$ cat config.mk
export PLATFORM = ihp-sg13g2
export DESIGN_NAME = elevator_scheduler
export DESIGN_NICKNAME = d
export VERILOG_FILES = /design/src/rtl/elevator_scheduler.sv
export SDC_FILE = /design/constraint.sdc
export NUM_CORES = 1
export LEC_CHECK = 0
export ABC_AREA = 1
export BUFFER_PORTS_ARGS = -buffer_cell sg13g2_buf_2
export CAP_MARGIN = 20
export CORE_MARGIN = 20
export CORE_UTILIZATION = 54
export CTS_CLUSTER_DIAMETER = 120
export DETAILED_ROUTE_END_ITERATION = 6
export PLACE_DENSITY_LB_ADDON = 0.08
export RECOVER_POWER = 50
export SLEW_MARGIN = 20
export SYNTH_ARGS = -nofsm -noshare
export SYNTH_HDL_FRONTEND = slang
export SYNTH_SLANG_ARGS = --single-unit
$ cat constraint.sdc
create_clock -name clk -period 2.2 [get_ports clk]
set_input_delay 0 -clock clk [delete_from_list [all_inputs] [get_ports clk]]
set_output_delay 0 -clock clk [all_outputs]
set_load 0.005 [all_outputs]
$ cat src/rtl/elevator_scheduler.sv
// elevator_scheduler
//   Collects hall and cabin calls into a pending bitmap and hands one target
//   floor at a time to the car controller using a LOOK policy (keep going in
//   the current scan direction while requests remain that way, then reverse).
//
//   Ports
//     clk           single clock, all state on the rising edge
//     reset         asynchronous, active-high
//     hall_req[7:0] hall-call pulses, bit n = floor n
//     cab_req[7:0]  cabin-button pulses, bit n = floor n
//     emergency_in  level; scheduler halts while high
//     car_idle      car controller is in its IDLE state
//     car_floor     current car floor
//     req_floor     target floor, held between strobes
//     direction     1 = target above car_floor at issue time
//     valid_out     one-cycle issue strobe qualifying req_floor/direction
//     emergency     registered copy of emergency_in
//     pending[7:0]  outstanding request bitmap
//
//   Build option
//     SCHED_FLUSH_ON_EMERGENCY_EN : when defined, the pending bitmap is
//     cleared on entry to halt and the in-flight target is not re-queued.
//     When undefined, pending survives the halt and the in-flight target is
//     re-queued.
module elevator_scheduler #(
    parameter int TIMEOUT = 16
) (
    input  logic       clk,
    input  logic       reset,
    input  logic [7:0] hall_req,
    input  logic [7:0] cab_req,
    input  logic       emergency_in,
    input  logic       car_idle,
    input  logic [2:0] car_floor,
    output logic [2:0] req_floor,
    output logic       direction,
    output logic       valid_out,
    output logic       emergency,
    output logic [7:0] pending
);

    localparam int CW = $clog2(TIMEOUT) + 1;

    typedef enum logic [2:0] {
        S_IDLE,
        S_SELECT,
        S_ISSUE,
        S_WAIT_BUSY,
        S_WAIT_IDLE,
        S_HALT
    } state_t;

    state_t        state_reg;
    logic [7:0]    pending_reg, pending_next;
    logic [2:0]    target_reg;
    logic          scan_up_reg;
    logic [CW-1:0] cnt_reg;
    logic [2:0]    req_floor_reg;
    logic          direction_reg;
    logic          valid_reg;
    logic          emergency_reg;

    // ------------------------------------------------------------------
    // LOOK candidate selection
    // ------------------------------------------------------------------
    logic [7:0] above_mask, below_mask;
    logic [7:0] cand, above, below;
    logic [2:0] up_idx, dn_idx;
    logic       sel_valid, sel_scan_up;
    logic [2:0] sel_target;

    for (genvar gi = 0; gi < 8; gi++) begin : g_mask
        assign above_mask[gi] = (3'(gi) > car_floor);
        assign below_mask[gi] = (3'(gi) < car_floor);
    end

    // The car's own floor is being cleared this cycle, so it never competes.
    assign cand  = pending_reg & ~(8'b1 << car_floor);
    assign above = cand & above_mask;
    assign below = cand & below_mask;

    always_comb begin
        // nearest above = lowest set bit, nearest below = highest set bit
        up_idx = 3'd0;
        for (int i = 7; i >= 0; i--)
            if (above[i]) up_idx = 3'(i);
        dn_idx = 3'd0;
        for (int i = 0; i < 8; i++)
            if (below[i]) dn_idx = 3'(i);
    end

    always_comb begin
        sel_valid   = 1'b0;
        sel_target  = 3'd0;
        sel_scan_up = scan_up_reg;
        if (scan_up_reg) begin
            if (|above) begin
                sel_valid = 1'b1; sel_target = up_idx; sel_scan_up = 1'b1;
            end else if (|below) begin
                sel_valid = 1'b1; sel_target = dn_idx; sel_scan_up = 1'b0;
            end
        end else begin
            if (|below) begin
                sel_valid = 1'b1; sel_target = dn_idx; sel_scan_up = 1'b0;
            end else if (|above) begin
                sel_valid = 1'b1; sel_target = up_idx; sel_scan_up = 1'b1;
            end
        end
    end

    // ------------------------------------------------------------------
    // Pending bitmap update: new calls and re-queues always win over clears
    // ------------------------------------------------------------------
    logic [7:0] clr_mask, set_mask;
    logic       timeout_hit, in_flight;

    assign timeout_hit = (state_reg == S_WAIT_BUSY) && car_idle &&
                         (cnt_reg == CW'(TIMEOUT - 1));
    assign in_flight   = (state_reg == S_ISSUE) || (state_reg == S_WAIT_BUSY) ||
                         (state_reg == S_WAIT_IDLE);

    always_comb begin
        clr_mask = 8'h00;
        set_mask = 8'h00;
        case (state_reg)
            S_SELECT: clr_mask = 8'b1 << car_floor;
            S_ISSUE:  clr_mask = 8'b1 << target_reg;
            default:  ;
        endcase
        if (timeout_hit)
            set_mask = 8'b1 << target_reg;
        if (emergency_in && state_reg != S_HALT) begin
`ifdef SCHED_FLUSH_ON_EMERGENCY_EN
            clr_mask = 8'hFF;
            set_mask = 8'h00;
`else
            if (in_flight)
                set_mask = set_mask | (8'b1 << target_reg);
`endif
        end
        pending_next = (pending_reg & ~clr_mask) | set_mask | hall_req | cab_req;
    end

    // ------------------------------------------------------------------
    // Scheduler FSM with registered outputs
    // ------------------------------------------------------------------
    always_ff @(posedge clk or posedge reset) begin
        if (reset) begin
            state_reg     <= S_IDLE;
            pending_reg   <= 8'h00;
            target_reg    <= 3'd0;
            scan_up_reg   <= 1'b1;
            cnt_reg       <= '0;
            req_floor_reg <= 3'd0;
            direction_reg <= 1'b0;
            valid_reg     <= 1'b0;
            emergency_reg <= 1'b0;
        end else begin
            pending_reg   <= pending_next;
            emergency_reg <= emergency_in;
            valid_reg     <= 1'b0;
            if (emergency_in) begin
                state_reg <= S_HALT;
                cnt_reg   <= '0;
            end else begin
                case (state_reg)
                    S_IDLE:
                        if (|pending_reg && car_idle) state_reg <= S_SELECT;
                    S_SELECT:
                        if (sel_valid) begin
                            target_reg    <= sel_target;
                            req_floor_reg <= sel_target;
                            direction_reg <= (sel_target > car_floor);
                            scan_up_reg   <= sel_scan_up;
                            valid_reg     <= 1'b1;
                            state_reg     <= S_ISSUE;
                        end else begin
                            state_reg <= S_IDLE;
                        end
                    S_ISSUE: begin
                        cnt_reg   <= '0;
                        state_reg <= S_WAIT_BUSY;
                    end
                    S_WAIT_BUSY:
                        if (!car_idle) begin
                            cnt_reg   <= '0;
                            state_reg <= S_WAIT_IDLE;
                        end else if (timeout_hit) begin
                            // car never left idle; target re-queued via set_mask
                            cnt_reg   <= '0;
                            state_reg <= S_SELECT;
                        end else begin
                            cnt_reg <= cnt_reg + 1'b1;
                        end
                    S_WAIT_IDLE:
                        if (car_idle) state_reg <= S_SELECT;
                    S_HALT:
                        state_reg <= S_IDLE;
                    default:
                        state_reg <= S_IDLE;
                endcase
            end
        end
    end

    assign req_floor = req_floor_reg;
    assign direction = direction_reg;
    assign valid_out = valid_reg;
    assign emergency = emergency_reg;
    assign pending   = pending_reg;

endmodule
Yosys cells after proc, flatten, opt, wreduce, memory -nomap -nowiden
Index checks and enable logic that the tools add are counted.
{ "totals": {"register_bits": 23, "output_inout_bits": 14, "word_cells": 106} }
{ "op_classes": {"add_sub_neg": 1, "mux": 47, "eq_ne": 9, "bitwise_logic": 11, "shift": 2, "order_cmp": 15, "reduce_logical": 13} }
{ "ops": {"columns": ["operator", "count"], "rows": [
  ["2-to-1 mux 3 bit", 24],
  ["bitwise OR 8 bit", 4],
  ["bitwise AND 8 bit", 3],
  ["2-to-1 mux 8 bit", 3],
  ["OR reduction 8 bit", 3],
  ["inverter 8 bit", 2],
  ["case mux 8 bit (2 select lines)", 1],
  ["left shift 1 x 3 -> 8 bit, first input constant", 2],
  ["2-to-1 mux 5 bit", 3],
  ["case mux 3 bit (5 select lines)", 1],
  ["2-to-1 mux 1 bit", 13],
  ["greater-than comparator 3 bit, first input constant", 4],
  ["case mux 5 bit (2 select lines)", 1],
  ["less-than comparator 3 bit, first input constant", 3],
  ["inequality test 3 bit, second input constant", 3],
  ["bitwise AND 8 x 7 -> 8 bit", 1],
  ["== test 3 x 2 -> 1 bit, second input constant", 2],
  ["greater-than comparator 2 x 3 -> 1 bit, first input constant", 2],
  ["less-than comparator 1 x 3 -> 1 bit, first input constant", 2],
  ["less-than comparator 2 x 3 -> 1 bit, first input constant", 2],
  ["AND reduction 3 bit", 2],
  ["adder 5 x 1 -> 5 bit, second input constant", 1],
  ["== test 5 x 4 -> 1 bit, second input constant", 1],
  ["logical AND 1 bit", 4],
  ["10 further kinds", 11]
]} }

Depth between registers and ports, before layout
Gate-level depths: netlist of run 1.
{ "logic_depth": {"ltp_word": 16, "ltp_mapped": 12, "mapped_depth_nobuf": 11} }

Least setup slack after synthesis of run 1
Ideal clock, no wire load.
{ "synth_path": {"path_kind": "register to register", "startpoint": "reg state_reg[1]", "endpoint": "reg pending_reg[6] (netlist: pending[6])", "setup_time_ns": 0.123, "arrival_ns": 0.848, "path_stages_with_launch": 9, "n_path_buf": 0, "slack_ns": 1.229, "path_cell_list": "dfrbpq_1 -> inv_1 -> nand2_1 -> nor2_2 -> inv_1 -> nor3_1 -> a21oi_1 -> nor3_1 -> o21ai_1"} }
{ "synth_via": {"elab_chain_cells": 10, "word_cells_on_any_way": 20, "classes_between": "eq/ne: 5; mux: 4; bitwise: 6; reduce/logical: 5"} }
{ "synth_rtl": {"columns": ["element", "line", "rtl"], "rows": [
  ["start, declared", "53", "state_t state_reg;"],
  ["start signal, assigned", "149", "state_reg <= S_IDLE;"],
  ["start signal, assigned", "163", "state_reg <= S_HALT;"],
  ["start signal, assigned", "168", "if (|pending_reg && car_idle) state_reg <= S_SELECT;"],
  ["== test 3 x 2 -> 1 bit", "117, 119", null],
  ["logical AND 1 bit (2 in a row)", "117", "assign timeout_hit = (state_reg == S_WAIT_BUSY) && car_idle &&"],
  ["2-to-1 mux 8 bit", "130", "if (timeout_hit)"],
  ["bitwise OR 8 bit", "138", "set_mask = set_mask | (8'b1 << target_reg);"],
  ["2-to-1 mux 8 bit", "137", "if (in_flight)"],
  ["2-to-1 mux 8 bit", "132", "if (emergency_in && state_reg != S_HALT) begin"],
  ["bitwise OR 8 bit * (3 in a row)", "141", "pending_next = (pending_reg & ~clr_mask) | set_mask | hall_req | cab_req;"],
  ["via pending_next[6]", "54", "logic [7:0] pending_reg, pending_next;"],
  ["end signal, assigned", "159", "pending_reg <= pending_next;"],
  ["end, declared", "54", null]
]} }
Mark *: on every way through the listed nets, which the timed path passes. The rest lies on a longest branch.
A chain may end at the register's enable or synchronous reset.

Worst setup path in the final report of run 1
Ends and elaborated chain as after synthesis.

==> impl_metrics.csv, run 1 <==
group,metric,value,unit
timing,drv_fanout,0,
clock_network,cts-root-buf,"buf_4",
timing,period_needed,1.55,ns
grt,antenna_found_initial,0,
power,p_leak,106,nW
clock_network,clkTransAtPathRegs,0.04,ns
worst_setup_path,worstPathArrival,1.61,ns
power,p_total,0.000997,W
worst_setup_path,path_class,"reg2reg",
worst_setup_path,worst_ep_required_time,2.27,ns
timing,finalHoldViolations,0,
clock_network,cts_sinks,23,
routing,drt-total-wl,6.45,mm
logic_synthesis,synth-seq-cells,23,
power,ir_worst_vdd,2.75,mV
placed_design,portBuffers,36,
layout,nets,324,
timing,slew-limit-headroom,90.1,%
floorplan,start_util,58.7,%
routing,vias,1729,
logic_synthesis,avgSynthCellArea,12.2,um^2
timing,tightest_slew,0.249,ns
placed_design,placed_area,0.00323,mm^2
logic_synthesis,ys_seq_area_share,38.7,%
worst_setup_path,setup.worst_path.start_class,"flop",
grt,overflow,0,
clock_network,clock_latency,0.19,ns
floorplan,ios,37,
grt,grt_max_degree,9,
layout,fill_cells,270,
placed_design,hpwl,5.16,mm
timing,tns,0,ns
logic_synthesis,syn_area,0.00291,mm^2
logic_synthesis,ys_types,22,
layout,final_area,0.00353,mm^2
placed_design,routabilityCongestion,0.508,
logic_synthesis,synth.largest_area_cell,"dfrbpq_1",
timing,rsz0062_at_grt,"false",
routing,drt_iter0_drc,147,
clock_network,cts_hold_buffers,15,
logic_synthesis,syn_inst,239,
floorplan,core,0.00496,mm^2
logic_synthesis,ys_warn_count,1,
clock_network,cts.path.max_buffers,2,
clock_network,cts_tree,"built",
power,cellPowerDensity,283,mW/mm^2
layout,largest_register_ffs,8,
floorplan,die-area,0.0129,mm^2
worst_setup_path,cp-end-kind,"flop",
timing,skew,0.00350,ns
routing,drc_errors,0,
clock_network,cts_inserted_buffers,5,
job,drv_cap,0,
floorplan,die-width,113,um
routing,drt-pass1-iter-count,4,
floorplan,core.rowCount,18,
layout,drive_gt1_share,14.7,%
status,status,"finished, final reports clean",
layout,area_delta_synth_final,21.0,%
floorplan,n_tap_cell,0,
routing,wl_per_cell,21.5,um
routing,via_per_inst,5.76,
routing,ant_nets,0,
timing,setup_violations,0,
logic_synthesis,synth_nets,262,
grt,grt_pass1_wl,10.7,mm
timing,slew_violations,0,
logic_synthesis,yosysTopAreaCellShare,38.7,%
layout,antennaDiodeCount,0,
worst_setup_path,cp_max_fo,8,
clock_network,post-cts-setup-buffers,0,
floorplan,die_y,113,um
clock_network,cts_max_level,2,
timing,clock.fmax,647,MHz
grt,grt_pass1_vias,1766,
min_path,hold_path_class,"in2reg",
logic_synthesis,synth.area.top_cells,"dfrbpq_1, nand2_1, inv_1",
grt,grt_usage,7.60,%
timing,fin_crit_sh,70.3,%
worst_setup_path,r2r_slack,0.65,ns
clock_network,cts_resized,0,
## cells in the final DEF, fill, tap and decap left out, types with 9 or more instances in the layout
master and count:
nor2_1 22, a21oi_1 14, nand2_1 60, nand3_1 18, nor3_1 14, dlygate4sd3_1 15
buf_1 21, dfrbpq_1 23, buf_2 21, o21ai_1 17, inv_1 34, nand2_2 9
## critical path, cell delays in order (launching register included)
cell	delay, ns
dfrbpq_1	0.21
inv_1	0.05
nand2_1	0.08
nor2_2	0.15
inv_1	0.12
nor3_1	0.16
a21oi_1	0.10
nor3_1	0.09
dlygate4sd3_1	0.40
o21ai_1	0.06
## final timing paths
kind	start	to	cells after the start
worst max-delay path	state_reg[1]	pending[6]	9
worst min-delay path	hall_req[0]	pending[0]	4
worst max register to register	state_reg[1]	pending[6]	9
worst min register to register	cnt_reg[4]	cnt_reg[4]	2
max in group asynchronous	reset	state_reg[2]	4
min in group asynchronous	reset	pending[4]	3
## where the power goes
| group | internal [W] | switching (W) |
|---|---|---|
| clock | 0.0000850 | 0.0000841 |
| combinational | 0.0000776 | 0.000126 |
| sequential | 0.000595 | 0.0000288 |
## layout make-up
cell class,count,area [um^2],share of cell area (%)
clock buffers,5,72.6,2.06
clock inverters,1,5.44,0.154
inverters,34,187,5.30
multi-input cells,180,1550,43.9
flip-flops and latches,23,1130,31.9
repair buffers,57,588,16.7
## cells by family (layout without fill, tap and decap cells)
group | after synthesis | in the layout | share of synthesized area (%)
buffers and inverters | 36 | 97 | 8.22
AND/OR/NAND/NOR | 147 | 147 | 42.6
flip-flops | 23 | 23 | 38.7
AO/OA/AOI/OAI | 33 | 33 | 10.5
## synth_stat cells, drive strengths merged
library cell,instances
nand2,69
inv,34
nor2,27
dfrbpq,23
nand3,18
o21ai,17
nor3,16
a21oi,14
and2,4
nand4,4
nor2b,4
nor4,3
buf,2
nand2b,2
a221oi,1
a22oi,1
## stage by stage
step	hold slack (ns)	worst slack, ns	instances	util [%]
after global routing	0.0673	0.546	300	71.1
after detailed placement	0.0986	0.945	279	65.1
final	0.0597	0.653	300	71.1
after CTS	0.0558	0.707	300	71.6
after floorplan	0.0322	1.23	239	-
after global placement	0.0974	0.907	279	65.1
## layer usage
| metal | wire length [um] | GRT usage, % | part of all wire (%) | up-vias |
|---|---|---|---|---|
| Metal1 | - | - | - | 915 |
| Metal2 | 3270 | 19.7 | 51 | 748 |
| Metal3 | 2840 | 11.7 | 44 | 66 |
| Metal4 | 333 | 0.0760 | 5.2 | 0 |
| Metal5 | 0 | 0 | 0 | - |
Power figures use the tool's default switching activity.
==> run 2: changes to the inputs <==
==> constraint.sdc (replaced) <==
create_clock -name clk -period 1.5 [get_ports clk]
set_input_delay 0 -clock clk [delete_from_list [all_inputs] [get_ports clk]]
set_output_delay 0 -clock clk [all_outputs]
set_load 0.005 [all_outputs]
==> impl_metrics.csv, run 2 (synthesized netlist as in run 1, its figures left out) <==
group,metric,value,unit
placed_design,hpwl,5.20,mm
worst_setup_path,worstPathArrival,1.48,ns
timing,setup_violations,0,
timing,slew_violations,0,
routing,ant_nets,0,
layout,most-common-layout-cells,"nand2_1, inv_1, buf_2",
worst_setup_path,path_class,"reg2reg",
routing,drt-pass1-iter-count,4,
routing,via_per_inst,5.84,
layout,nets,328,
worst_setup_path,r2r_cells,9,
grt,grt_pass1_vias,1763,
min_path,whs_endpoint,"state_reg[2]",
worst_setup_path,cp_max_fo,4,
clock_network,cts_sinks,23,
timing,fin_crit_sh,93.6,%
grt,grt_max_degree,9,
layout,seqCellArea,0.00113,mm^2
grt,antenna_found_initial,0,
clock_network,clkTransAtPathRegs,0.05,ns
timing,rsz0062_at_grt,"false",
routing,drt_iter0_drc,119,
layout,fill_cells,258,
min_path,min_from,"car_idle",
routing,drt-total-wl,6.60,mm
layout,instances_no_fill,304,
worst_setup_path,cp-startpoint,"state_reg[1]",
worst_setup_path,rr_endpoint,"pending[1]",
timing,period_needed,1.40,ns
worst_setup_path,cp-end-kind,"flop",
floorplan,die_y,113,um
routing,wl_per_cell,21.7,um
routing,drc_errors,0,
layout,area_delta_synth_final,22.6,%
routing,vias,1775,
floorplan,core.rowCount,18,
timing,whs,0.0609,ns
placed_design,portBuffers,36,
clock_network,cts.path.max_buffers,2,
layout,mostFrequentLayoutCell,"nand2_1",
min_path,min_path_cells,4,
floorplan,n_tap_cell,0,
timing,clock.fmax,712,MHz
grt,grt_usage,7.53,%
clock_network,cts_max_level,2,
job,drv_cap,0,
placed_design,place_inst,280,
clock_network,cts_inserted_buffers,5,
floorplan,core,0.00496,mm^2
timing,skew,0.00455,ns
clock_network,clock_latency,0.19,ns
layout,multiInputGateArea,0.00155,mm^2
floorplan,die-area,0.0129,mm^2
clock_network,cts_tree,"built",
worst_setup_path,r2r_slack,0.1,ns
floorplan,die-width,113,um
placed_design,routabilityCongestion,0.511,
clock_network,cts-root-buf,"buf_4",
worst_setup_path,rr_startpoint,"state_reg[1]",
timing,tns,0,ns
timing,slew-limit-headroom,90.9,%
min_path,hold_path_class,"in2reg",
layout,antennaDiodeCount,0,
floorplan,ios,37,
timing,finalHoldViolations,0,
worst_setup_path,setup.worst_path.start_class,"flop",
layout,drive_gt1_share,17.4,%
power,cellPowerDensity,416,mW/mm^2
placed_design,placed_area,0.00324,mm^2
status,status,"finished, final reports clean",
grt,grt_pass1_wl,10.6,mm
floorplan,start_util,58.7,%
layout,largest_register_ffs,8,
power,p_leak,107,nW
timing,tightest_slew,0.228,ns
worst_setup_path,worst_ep_required_time,1.58,ns
timing,drv_fanout,0,
grt,overflow,0,
layout,final_area,0.00357,mm^2
power,ir_worst_vdd,6.51,mV
## run 2: changes by cell type in the layout (fill, tap and decap cells not counted)
cell	delta
buf_1	-5
buf_2	+9
## run 2: where the power goes
| part | total, W | switching, W | internal, W |
|---|---|---|---|
| Clock | 0.000251 | 0.000126 | 0.000125 |
| Sequential | 0.000915 | 0.0000426 | 0.000873 |
| Combinational | 0.000318 | 0.000193 | 0.000125 |
## run 2: worst max-delay path by stage
stage,to,slack (ns),cells past startpoint
after detailed placement,req_floor[0],0.31,11
after CTS,pending[1],0.03,9
after global placement,pending[2],0.31,8
after global routing,pending[7],0.01,8
after floorplan,pending[6],0.53,8
final,pending[1],0.1,9
## run 2: area by class of cell
type                       count  share of cell area, %
inverter                      34                   5.23
clock buffer                   5                   2.03
timing repair buffer          61                   17.7
multi-input combinational    180                   43.3
clock inverter                 1                  0.152
sequential                    23                   31.5
## run 2: repair_timing
item                                    4_1_cts  5_1_grt
setup buffers                                 0        3
endpoints found under the setup margin        0        2
gates resized for setup                       0        1
hold endpoints to repair                      8        0
hold buffers                                 15        0
## run 2: per-stage QoR
stage               total power (W)  setup slack, ns  util (%)
global placement            0.00121            0.312      65.2
CTS                         0.00148           0.0287      71.7
global route                0.00156           0.0144      72.0
detailed placement          0.00121            0.312      65.2
floorplan                   0.00110            0.529         -
finish                      0.00148           0.0955      72.0
## run 2: critical path, cell delays in order (launching register included)
cell and delay (ns):
dfrbpq_1 0.21, inv_1 0.06, nand2_1 0.08, nor2_2 0.10, inv_1 0.10, o21ai_1 0.12, a22oi_1 0.10, nor3_1 0.09
dlygate4sd3_1 0.39, nand2_1 0.04
## run 2: per-layer routing
layer	up-vias	wire (um)	share of wire (%)	track usage (%)
Metal1	921	-	-	-
Metal2	788	3340	51	18.5
Metal3	64	2920	44	11.8
Metal4	2	322	4.9	0.722
Metal5	-	19	0.29	0
